[config.mk]
export PLATFORM = ihp-sg13g2
export DESIGN_NAME = i2c_master
export DESIGN_NICKNAME = d
export VERILOG_FILES = /design/src/rtl/i2c_master.sv
export SDC_FILE = /design/constraint.sdc
export NUM_CORES = 1
export LEC_CHECK = 0
export ABC_AREA = 1
export BUFFER_PORTS_ARGS = -buffer_cell sg13g2_buf_2
export CAP_MARGIN = 40
export CORE_UTILIZATION = 40
export CTS_CLUSTER_SIZE = 7
export DETAILED_ROUTE_END_ITERATION = 8
export PLACE_DENSITY = 0.58
export RECOVER_POWER = 25
export REMOVE_ABC_BUFFERS = 1
export SYNTH_ARGS = -nofsm -noshare
export SYNTH_HDL_FRONTEND = slang
export SYNTH_SLANG_ARGS = --single-unit
[constraint.sdc]
create_clock -name sys_clk -period 4.05 [get_ports sys_clk]
set_clock_uncertainty 0.2 [all_clocks]
set_input_delay 0.2025 -clock sys_clk [delete_from_list [all_inputs] [get_ports sys_clk]]
set_output_delay 0.2025 -clock sys_clk [all_outputs]
set_load 0.01 [all_outputs]
[src/rtl/i2c_master.sv]
// Single-transaction I2C initiator: START, 7-bit address + R/W, one data byte, ACK handling, STOP.
// SCL/SDA are open-drain outputs: *_oe=1 pulls the line low, 0 releases it to the pull-up.
module i2c_master #(
  parameter int unsigned CLK_DIV = 250
) (
  input  logic       sys_clk,
  input  logic       sys_rst,
  input  logic       start,
  input  logic       rw,
  input  logic [6:0] addr,
  input  logic [7:0] wdata,
  input  logic       sda_i,
  output logic       scl_oe,
  output logic       sda_oe,
  output logic       busy,
  output logic       done,
  output logic       ack_err,
  output logic [7:0] rdata
);

  localparam int unsigned CW = $clog2(CLK_DIV);

  typedef enum logic [2:0] {
    S_IDLE, S_START, S_ADDR, S_AACK, S_DATA, S_DACK, S_STOP
  } state_e;

  state_e        state_q,   state_d;
  logic [CW-1:0] cnt_q,     cnt_d;
  logic [1:0]    qtr_q,     qtr_d;
  logic [2:0]    bit_q,     bit_d;
  logic          rw_q,      rw_d;
  logic [6:0]    addr_q,    addr_d;
  logic [7:0]    wdata_q,   wdata_d;
  logic [7:0]    rdata_q,   rdata_d;
  logic          ack_err_q, ack_err_d;
  logic          busy_q,    busy_d;
  logic          done_q,    done_d;
  logic          scl_oe_q,  scl_oe_d;
  logic          sda_oe_q,  sda_oe_d;
  logic          tick;
  logic [7:0]    addr_byte;

  assign tick      = (state_q != S_IDLE) && (cnt_q == CW'(CLK_DIV - 1));
  assign addr_byte = {addr_q, rw_q};

  // Next-state logic: every phase advance is gated by the quarter tick.
  always_comb begin
    // NOTE: every _d gets its hold value first so no path through the case infers a latch.
    state_d   = state_q;
    qtr_d     = qtr_q;
    bit_d     = bit_q;
    rw_d      = rw_q;
    addr_d    = addr_q;
    wdata_d   = wdata_q;
    rdata_d   = rdata_q;
    ack_err_d = ack_err_q;
    busy_d    = busy_q;
    done_d    = 1'b0;
    cnt_d     = (state_q == S_IDLE || tick) ? '0 : cnt_q + CW'(1);
    if (tick) qtr_d = qtr_q + 2'd1;

    case (state_q)
      S_IDLE: begin
        if (start) begin
          state_d   = S_START;
          qtr_d     = '0;
          bit_d     = 3'd7;
          rw_d      = rw;
          addr_d    = addr;
          wdata_d   = wdata;
          ack_err_d = 1'b0;
          busy_d    = 1'b1;
        end
      end
      S_START: begin
        if (tick && qtr_q == 2'd1) begin
          state_d = S_ADDR;
          qtr_d   = '0;
        end
      end
      S_ADDR: begin
        // bit index wraps 0 -> 7, leaving it ready for the data byte
        if (tick && qtr_q == 2'd3) begin
          if (bit_q == 3'd0) state_d = S_AACK;
          bit_d = bit_q - 3'd1;
        end
      end
      S_AACK: begin
        if (tick && qtr_q == 2'd2 && sda_i) ack_err_d = 1'b1;
        if (tick && qtr_q == 2'd3) state_d = ack_err_q ? S_STOP : S_DATA;
      end
      S_DATA: begin
        if (tick && qtr_q == 2'd2 && rw_q) rdata_d = {rdata_q[6:0], sda_i};
        if (tick && qtr_q == 2'd3) begin
          if (bit_q == 3'd0) state_d = S_DACK;
          bit_d = bit_q - 3'd1;
        end
      end
      S_DACK: begin
        if (tick && qtr_q == 2'd2 && !rw_q && sda_i) ack_err_d = 1'b1;
        if (tick && qtr_q == 2'd3) state_d = S_STOP;
      end
      S_STOP: begin
        if (tick && qtr_q == 2'd2) begin
          state_d = S_IDLE;
          qtr_d   = '0;
          busy_d  = 1'b0;
          done_d  = 1'b1;
        end
      end
      default: state_d = S_IDLE;
    endcase
  end

  // Pad drive for the upcoming quarter, registered so the open-drain pins never glitch.
  always_comb begin
    scl_oe_d = 1'b0;
    sda_oe_d = 1'b0;
    case (state_d)
      S_START: begin
        scl_oe_d = (qtr_d == 2'd1);
        sda_oe_d = 1'b1;
      end
      S_ADDR: begin
        scl_oe_d = ~qtr_d[1];
        sda_oe_d = ~addr_byte[bit_d];
      end
      S_AACK, S_DACK: scl_oe_d = ~qtr_d[1];
      S_DATA: begin
        scl_oe_d = ~qtr_d[1];
        sda_oe_d = ~rw_q & ~wdata_q[bit_d];
      end
      S_STOP: begin
        scl_oe_d = (qtr_d == 2'd0);
        sda_oe_d = (qtr_d != 2'd2);
      end
      default: ;
    endcase
  end

  always_ff @(posedge sys_clk) begin
    // NOTE: non-blocking assignments so every register samples the pre-edge values.
    if (sys_rst) begin
      state_q   <= S_IDLE;
      cnt_q     <= '0;
      qtr_q     <= '0;
      bit_q     <= '0;
      rw_q      <= 1'b0;
      addr_q    <= '0;
      wdata_q   <= '0;
      rdata_q   <= '0;
      ack_err_q <= 1'b0;
      busy_q    <= 1'b0;
      done_q    <= 1'b0;
      scl_oe_q  <= 1'b0;
      sda_oe_q  <= 1'b0;
    end else begin
      state_q   <= state_d;
      cnt_q     <= cnt_d;
      qtr_q     <= qtr_d;
      bit_q     <= bit_d;
      rw_q      <= rw_d;
      addr_q    <= addr_d;
      wdata_q   <= wdata_d;
      rdata_q   <= rdata_d;
      ack_err_q <= ack_err_d;
      busy_q    <= busy_d;
      done_q    <= done_d;
      scl_oe_q  <= scl_oe_d;
      sda_oe_q  <= sda_oe_d;
    end
  end

  assign scl_oe  = scl_oe_q;
  assign sda_oe  = sda_oe_q;
  assign busy    = busy_q;
  assign done    = done_q;
  assign ack_err = ack_err_q;
  assign rdata   = rdata_q;

endmodule

==> results of run 1 <==
==> critical path: stages (launching register included) <==
cell,delay (ps)
dfrbpq_1,230
inv_2,40
nor2_1,50
nor2b_1,110
nand3_1,240
nor3_2,130
nand2_1,150
buf_1,180
nand2_2,90
buf_1,140
nand2_1,70
o21ai_1,50
nand2_1,70
a21oi_1,100
nor2_1,60
nor2_1,60
a21oi_1,60
==> logic make-up after synthesis <==
| kind of cell | after synthesis | share of synthesized area |
|---|---|---|
| xor gates and xnor gates | 2 | 0.006661 |
| buffers and inverters | 65 | 0.09908 |
| and+or+nand+nor | 126 | 0.2469 |
| DFF | 45 | 0.5058 |
| other | 1 | 0.001665 |
| AOI/OAI and AO/OA | 66 | 0.1399 |
==> layout by cell type (no fill, tap or decap), types with 2 or more instances in the layout <==
| cell | instances |
|---|---|
| inv_1 | 56 |
| dfrbpq_1 | 45 |
| tiehi | 45 |
| nor2_1 | 35 |
| nand3_1 | 32 |
| a21oi_1 | 32 |
| nand2_1 | 31 |
| o21ai_1 | 31 |
| buf_1 | 27 |
| buf_2 | 19 |
| dlygate4sd3_1 | 18 |
| nor3_1 | 12 |
| buf_4 | 9 |
| nand2_2 | 4 |
| nor3_2 | 2 |
| nand4_1 | 2 |
| xnor2_1 | 2 |
==> worst paths after layout <==
| path | startpoint | slack [ps] | depth (start not counted) | endpoint |
|---|---|---|---|---|
| hold reg to reg | wdata_q[5] | 100 | 2 | wdata_q[5] |
| setup / recovery | cnt_q[0] | 1900 | 16 | sda_oe |
| setup reg to reg | cnt_q[0] | 1900 | 16 | sda_oe |
| hold / removal | start | 50 | 4 | busy |
==> power by group through the flow <==
| stage | logic, mW | clock network, mW | registers (mW) |
|---|---|---|---|
| finish | 0.0776 | 0.182 | 0.626 |
| global route | 0.0890 | 0.210 | 0.626 |
| CTS | 0.0783 | 0.192 | 0.626 |
| detailed placement | 0.0675 | 0 | 0.634 |
| global placement | 0.0668 | 0 | 0.634 |
| floorplan | 0.0424 | 0 | 0.635 |
==> cell type report <==
cell class	count	area, um^2
Clock buffer	9	130.6
Fill cell	647	5216
Sequential cell	45	2205
Clock inverter	3	16.33
Timing Repair Buffer	64	662.3
Tie cell	45	326.6
Inverter	55	313.9
Multi-Input combinational cell	194	1711
==> per-layer routing <==
layer / global-route usage / vias up / part of all wire
Metal5: 0 / - / 0.0080
Metal4: 0 / 4 / 0.017
Metal3: 0.08796 / 31 / 0.42
Metal2: 0.1533 / 901 / 0.56
Metal1: - / 1197 / -
==> through the flow <==
| step | cell area (um^2) | worst slack, ps | hold WS (ps) |
|---|---|---|---|
| 2_1_floorplan | 4560 | 2040 | 55.22 |
| 3_3_place_gp | 4952 | 1968 | 82.64 |
| 3_5_place_dp | 4952 | 1910 | 85.77 |
| 4_1_cts | 5392 | 1886 | 40.74 |
| 5_1_grt | 5365 | 1602 | 55.87 |
| 6_report | 5365 | 1902 | 48.20 |
==> flip-flops by register name, summed over array words and instances (netlist names) <==
signal   flops
qtr_q        2
cnt_q        8
addr_q       7
busy         1
state_q      3
sda_oe       1
wdata_q      8
bit_q        3
done         1
scl_oe       1
rw_q         1
ack_err      1
rdata        8
==> timing repair <==
| action | in CTS | in global routing |
|---|---|---|
| hold endpoints to repair | 21 | 0 |
| resized for setup | 0 | 0 |
| hold buffers | 18 | 0 |
==> results.yml, run 1 <==
clock_network:
  cts_made_buffers: 9
  clock_sinks: 45
  htree_levels: 3
  path_clk_slew_ps: 50
  cts-root-buf: "buf_4"
  cts_setup_buffers: 0
  clock_latency_ps: 230
  clockBufferDepth: 2
  tritoncts: "done"
routing:
  wl_metal4_um: 131
  wl_per_cell_um: 18.30
  vias: 2133
  drtIter0Drc: 111
  routed_wl_um: 7595
  ant_nets: 0
  metal2_length_um: 4235
  drc: 0
  viasPerCell: 5.140
  dr.pass1.iters: 4
  wl_metal3_um: 3167
yosys:
  yosys.area.top_type_share: 0.5058
  synth_area_leaders: "dfrbpq_1 51%, a21oi_1 6.7%, nand3_1 6.7%, inv_1 6.6%, o21ai_1 6.5%"
  synth_cells: 305
  ys_seq_area_frac: 0.5058
  synth_top_area_cell: "dfrbpq_1"
  ys_warn_count: 1
  yosysMostFrequentCell: "inv_1"
  synthesis.area_mm2: 0.004358
  yosys.cell_types.count: 29
  synthTopCellsByCount: "53 x inv_1, 45 x dfrbpq_1, 34 x nor2_1, 32 x a21oi_1, 32 x nand3_1"
  ys_seq_elements: 45
  dominantRegCellSynth: "dfrbpq_1"
  syn_area_per_cell_um2: 14.29
global_route:
  grt_max_degree: 9
  antenna_found_initial: 0
  grt_pass1_wl_um: 12860
  grt_pass1_vias: 2199
  track_usage: 0.05830
  gr-total-overflow: 0
worst_setup_path:
  critPathCaptureType: "flop"
  arrival_ps: 2060
  crit_type: "flop to flop"
  setup.worst_path.start_class: "flop"
  path_max_fanout: 7
  required_ps: 3960
sta:
  fmax_mhz: 465.6
  fin_crit_sh: 0.5303
  worst_pin_slew_ps: 349.5
  hold_viol: 0
  rsz0062_at_grt: "no"
  drv_fanout: 0
  setup_violations: 0
  tns_ps: 0
  slew_headroom: 0.8606
  final_max_slew_viol_count: 0
  period_needed_ps: 2148
placed_design:
  hpwl_um: 5731
  dp_cells: 385
  place_congestion: 0.4672
  numPortBuffers: 32
die:
  die_h_um: 139.4
  start_util: 0.4119
  nWellTaps: 0
  fp.dieW_um: 139.4
  core_area_mm2: 0.01058
  die_area_mm2: 0.01943
  ios: 33
  rows: 27
worst_hold_path:
  hp-class: "primary input to flop"
power:
  p_int_mw: 0.7378
  clkPwrFrac: 0.206
  total_power_mw: 0.8864
  p_per_area_mw_per_mm2: 165.2
  total_leakage_power_nw: 343.8
  swShare: 0.1672
  ir_worst_vdd_uv: 1187
  combPwrFrac: 0.088
  p_seq_frac: 0.707
  p_switching_mw: 0.1482
cells_and_area:
  instances_no_fill: 415
  utilization: 0.5070
  finalNetCount: 434
  layout-drive-gt1-share: 0.09639
  areaGrowthSynthToFinish_pct: 23.11
  n_antenna_cell: 0
run:
  drv_cap: 0
run_status:
  status: "finished clean"
Power figures use the tool's default switching activity.
==> run 2: changes to the inputs <==
clock period = 2.2 ns   (was 4.05 ns; I/O delays follow)
==> run 2 against run 1 <==
Utilization grew 0.45 points; combinational power grew 86%; final cell count grew 0.96%; count of clock-buffer cells in the layout is the same; wire length grew 1.8%; die area is the same; sequential share of layout area shrank 0.36 points; non-clock buffer count grew 4; critical path depth shrank 2; global-route usage is the same; critical path type unchanged.
==> results.yml, run 2 (synthesized netlist as in run 1, its figures left out) <==
placed_design:
  hpwl_um: 6012
  numPortBuffers: 32
  place_congestion: 0.4662
die:
  nWellTaps: 0
  ios: 33
  start_util: 0.4119
  fp.dieW_um: 139.4
  core_area_mm2: 0.01058
  die_area_mm2: 0.01943
  die_h_um: 139.4
  rows: 27
clock_network:
  cts_setup_buffers: 0
  clockBufferDepth: 2
  clock_latency_ps: 230
  cts_made_buffers: 9
  htree_levels: 3
  cts_hold_buf: 20
  post_cts_resized: 0
  cts-root-buf: "buf_4"
  path_clk_slew_ps: 40
  clock_sinks: 45
  tritoncts: "done"
routing:
  routed_wl_um: 7731
  ant_nets: 0
  viasPerCell: 5.112
  drtIter0Drc: 137
  drc: 0
  vias: 2142
  wl_per_cell_um: 18.45
  dr.pass1.iters: 4
worst_setup_path:
  r2r_setup_slack_ps: 260
  required_ps: 2110
  r2r-start: "state_q[2]"
  cp_slowest_stage_delay_ps: 250
  critPathCaptureType: "flop"
  setup.worst_path.start_class: "flop"
  arrival_ps: 1850
  crit_type: "flop to flop"
  path_cells: "nor2_1 -> nand2_1 -> nand2_2 -> nor2_2 -> nand4_1 -> a21oi_2 -> nand2_2 -> buf_1 -> nand2_1 -> nand3_1 -> nand3_1 -> nand3_1 -> nand2_1 -> a21oi_1"
  cp_slowest_cell: "dfrbpq_1"
  path_max_fanout: 7
  reg2reg_to: "sda_oe"
  rr_worst_depth: 14
power:
  ir_worst_vdd_uv: 4565
  total_leakage_power_nw: 342.4
  p_per_area_mw_per_mm2: 302.0
global_route:
  grt_max_degree: 9
  grt_pass1_vias: 2259
  grt_pass1_wl_um: 12950
  track_usage: 0.05830
  antenna_found_initial: 0
  gr-total-overflow: 0
sta:
  tns_ps: 0
  final_max_slew_viol_count: 0
  period_needed_ps: 1939
  rsz0062_at_grt: "no"
  setup_violations: 0
  fin_crit_sh: 0.8815
  hold_viol: 0
  drv_fanout: 0
  worst_pin_slew_ps: 317.0
  slew_headroom: 0.8736
  fmax_mhz: 515.7
worst_hold_path:
  hold_end: "wdata_q[5]"
  hp-class: "flop to flop"
  holdPathStages: 2
  holdCritStartpoint: "wdata_q[5]"
cells_and_area:
  most-common-layout-cells: "56 x inv_1, 45 x dfrbpq_1, 45 x tiehi"
  finalNetCount: 438
  n_antenna_cell: 0
  utilization: 0.5115
  multi_input_area_mm2: 0.001711
  layout_commonest_cell: "inv_1"
  areaGrowthSynthToFinish_pct: 24.19
  layout-drive-gt1-share: 0.09547
  regArea_mm2: 0.002205
  fillers: 642
run:
  drv_cap: 0
run_status:
  status: "finished clean"
==> run 2: cell types whose count changed in the layout (fill, tap and decap cells not counted), sizes merged <==
cell and delta:
buf +2, dlygate4sd3 +2
==> run 2: layout make-up <==
cell class / count / area share
tie cells: 45 / 0.06034
inverters: 55 / 0.05800
repair buffers: 68 / 0.1311
clock buffers: 9 / 0.02414
clock inverters: 3 / 0.003017
multi-input cells: 194 / 0.3161
flip-flops and latches: 45 / 0.4073
==> run 2: critical path, delay by kind of cell (launching register included) <==
kind            cells  cell delay [ps]
compound gates      2              240
buf+inv             1              120
flops               1              250
simple gates       11             1020
==> run 2: power by group <==
group / internal, mW / switching (mW)
registers: 1.14 / 0.0110
clock network: 0.154 / 0.181
logic: 0.0608 / 0.0830
==> run 2: metrics by stage <==
stage | total power, mW | cells | cell area (um^2) | hold WS (ps) | setup WS, ps
after floorplan | 1.246 | 339 | 4560 | -37.28 | 190.4
after detailed placement | 1.293 | 387 | 4966 | 61.33 | 291.1
after global placement | 1.292 | 387 | 4966 | 65.25 | 321.7
after CTS | 1.651 | 419 | 5440 | 100.0 | 270.1
after global routing | 1.704 | 419 | 5412 | 122.8 | 16.45
final | 1.634 | 419 | 5412 | 92.52 | 260.8
==> run 2: worst max-delay path by stage <==
| stage | start | to | slack (ps) | cells past startpoint |
|---|---|---|---|---|
| 3_3_place_gp | state_q[0] | sda_oe | 320 | 13 |
| 4_1_cts | state_q[0] | sda_oe | 270 | 13 |
| 6_report | state_q[2] | sda_oe | 260 | 14 |
| 5_1_grt | cnt_q[0] | sda_oe | 20 | 14 |
| 2_1_floorplan | state_q[2] | sda_oe | 190 | 11 |
| 3_5_place_dp | state_q[0] | sda_oe | 290 | 13 |
==> run 2: metal layers <==
metal | routed length [um] | vias up | track usage
Metal3 | 3097 | 35 | 0.08524
Metal5 | 0 | - | 0
Metal2 | 4445 | 903 | 0.1569
Metal1 | - | 1204 | -
Metal4 | 187 | 0 | 0
==> run 3: changes to the inputs <==
CORE_MARGIN = 30   (was not set)
MAX_ROUTING_LAYER = Metal4   (was not set)
==> run 3 against run 2 <==
Wire length up 3.4%; worst setup slack lost 35 ps; clock power increased by 2%; global-route usage increased by 0.21 points; largest cell class unchanged; total power increased by 0.38%; highest routed layer unchanged.
==> results.yml, run 3 (synthesized netlist as in run 1, its figures left out) <==
die:
  fp.dieW_um: 164.4
  core_area_mm2: 0.01058
  rows: 27
  die_h_um: 164.4
  nWellTaps: 0
  die_area_mm2: 0.02702
  ios: 33
  start_util: 0.4119
worst_hold_path:
  hp-class: "flop to flop"
  holdPathStages: 2
  holdCritStartpoint: "wdata_q[5]"
  hold_end: "wdata_q[5]"
routing:
  drtIter0Drc: 77
  routed_wl_um: 7994
  vias: 2146
  ant_nets: 0
  wl_per_cell_um: 19.08
  dr.pass1.iters: 4
  viasPerCell: 5.122
  drc: 0
power:
  p_per_area_mw_per_mm2: 302.8
  ir_worst_vdd_uv: 5053
  total_power_mw: 1.641
  total_leakage_power_nw: 340.2
cells_and_area:
  fillers: 654
  finalNetCount: 438
  layout_commonest_cell: "inv_1"
  areaGrowthSynthToFinish_pct: 24.31
  layout-drive-gt1-share: 0.1002
  regArea_mm2: 0.002205
  most-common-layout-cells: "56 x inv_1, 45 x dfrbpq_1, 45 x tiehi"
  n_antenna_cell: 0
  multi_input_area_mm2: 0.001715
sta:
  slew_headroom: 0.8581
  fin_crit_sh: 0.8973
  drv_fanout: 0
  final_max_slew_viol_count: 0
  worst_pin_slew_ps: 355.7
  period_needed_ps: 1974
  tns_ps: 0
  fmax_mhz: 506.6
  hold_viol: 0
  rsz0062_at_grt: "no"
  setup_violations: 0
global_route:
  gr-total-overflow: 0
  antenna_found_initial: 0
  track_usage: 0.06040
  use_metal4: 0
  use_metal3: 0.06606
  grt_pass1_wl_um: 13070
  grt_max_degree: 9
  grt_busiest_layer: "Metal2"
  grt_pass1_vias: 2247
  use_metal2: 0.1135
placed_design:
  numPortBuffers: 32
  place_congestion: 0.5980
  hpwl_um: 6147
clock_network:
  cts_setup_buffers: 0
  clockBufferDepth: 2
  clock_latency_ps: 240
  clock_sinks: 45
  htree_levels: 3
  tritoncts: "done"
  cts-root-buf: "buf_4"
  cts_made_buffers: 9
  path_clk_slew_ps: 50
worst_setup_path:
  cp_slowest_stage_delay_ps: 250
  cp_slowest_cell: "dfrbpq_1"
  crit_type: "flop to flop"
  setup.worst_path.start_class: "flop"
  path_max_fanout: 6
  critPathCaptureType: "flop"
  path_cells: "nor2_1 -> nand2_1 -> nand2_2 -> nor2_2 -> nand3_1 -> o21ai_1 -> nand4_1 -> nor2_1 -> inv_1 -> o21ai_1 -> a21o_1 -> a21oi_1"
  r2r_setup_slack_ps: 230
  r2r-start: "state_q[2]"
  arrival_ps: 1890
  reg2reg_to: "sda_oe"
  required_ps: 2120
  rr_worst_depth: 12
run:
  drv_cap: 0
run_status:
  status: "finished clean"
[run 3: worst max path at each step]
stage,startpoint,endpoint,slack [ps],cells after the start
2_1_floorplan,state_q[2],sda_oe,190,11
3_3_place_gp,state_q[0],sda_oe,230,13
3_5_place_dp,state_q[0],sda_oe,200,13
4_1_cts,state_q[0],sda_oe,180,13
5_1_grt,cnt_q[4],sda_oe,30,13
6_report,state_q[2],sda_oe,230,12
[run 3: metal layers]
metal   routed length [um]  share of wire  up-vias
Metal2                4570           0.57      920
Metal5                   0              0        -
Metal3                3302           0.41       20
Metal4                 121          0.015        0
Metal1                   -              -     1206
[run 3: critical path, delay by kind of cell (launching register included)]
family                 cells  cell delay (ps)
AND/OR/NAND/NOR            7              920
buffers and inverters      1               70
AO/OA/AOI/OAI              4              410
flip-flops                 1              250
[run 3: final cells by class]
cell class	instances	share of cell area
clock inverters	3	0.003014
tie cells	45	0.06028
repair buffers	68	0.1313
flip-flops and latches	45	0.4069
multi-input cells	194	0.3165
inverters	55	0.05794
clock buffers	9	0.02411
[run 3: timing repair]
item,4_1_cts,5_1_grt
setup endpoints to repair,0,1
gates resized for setup,0,1
hold endpoints to repair,21,0
hold buffers,20,0
[run 3: where the power goes]
group	internal, mW	total, mW	switching [mW]
logic	0.0613	0.145	0.0837
registers	1.14	1.15	0.0107
clock network	0.154	0.341	0.186
total	1.36	1.64	0.281
[run 3: stage by stage]
| stage | area [um^2] | std cells | hold WS [ps] | utilization | worst slack (ps) |
|---|---|---|---|---|---|
| floorplan | 4560 | 339 | -37.28 | - | 190.4 |
| global placement | 4968 | 387 | 60.82 | 0.4695 | 230.0 |
| detailed placement | 4968 | 387 | 62.15 | 0.4695 | 196.1 |
| CTS | 5441 | 419 | 92.25 | 0.5142 | 181.6 |
| global route | 5418 | 419 | 106.7 | 0.5120 | 27.93 |
| finish | 5418 | 419 | 91.77 | 0.5120 | 226.0 |
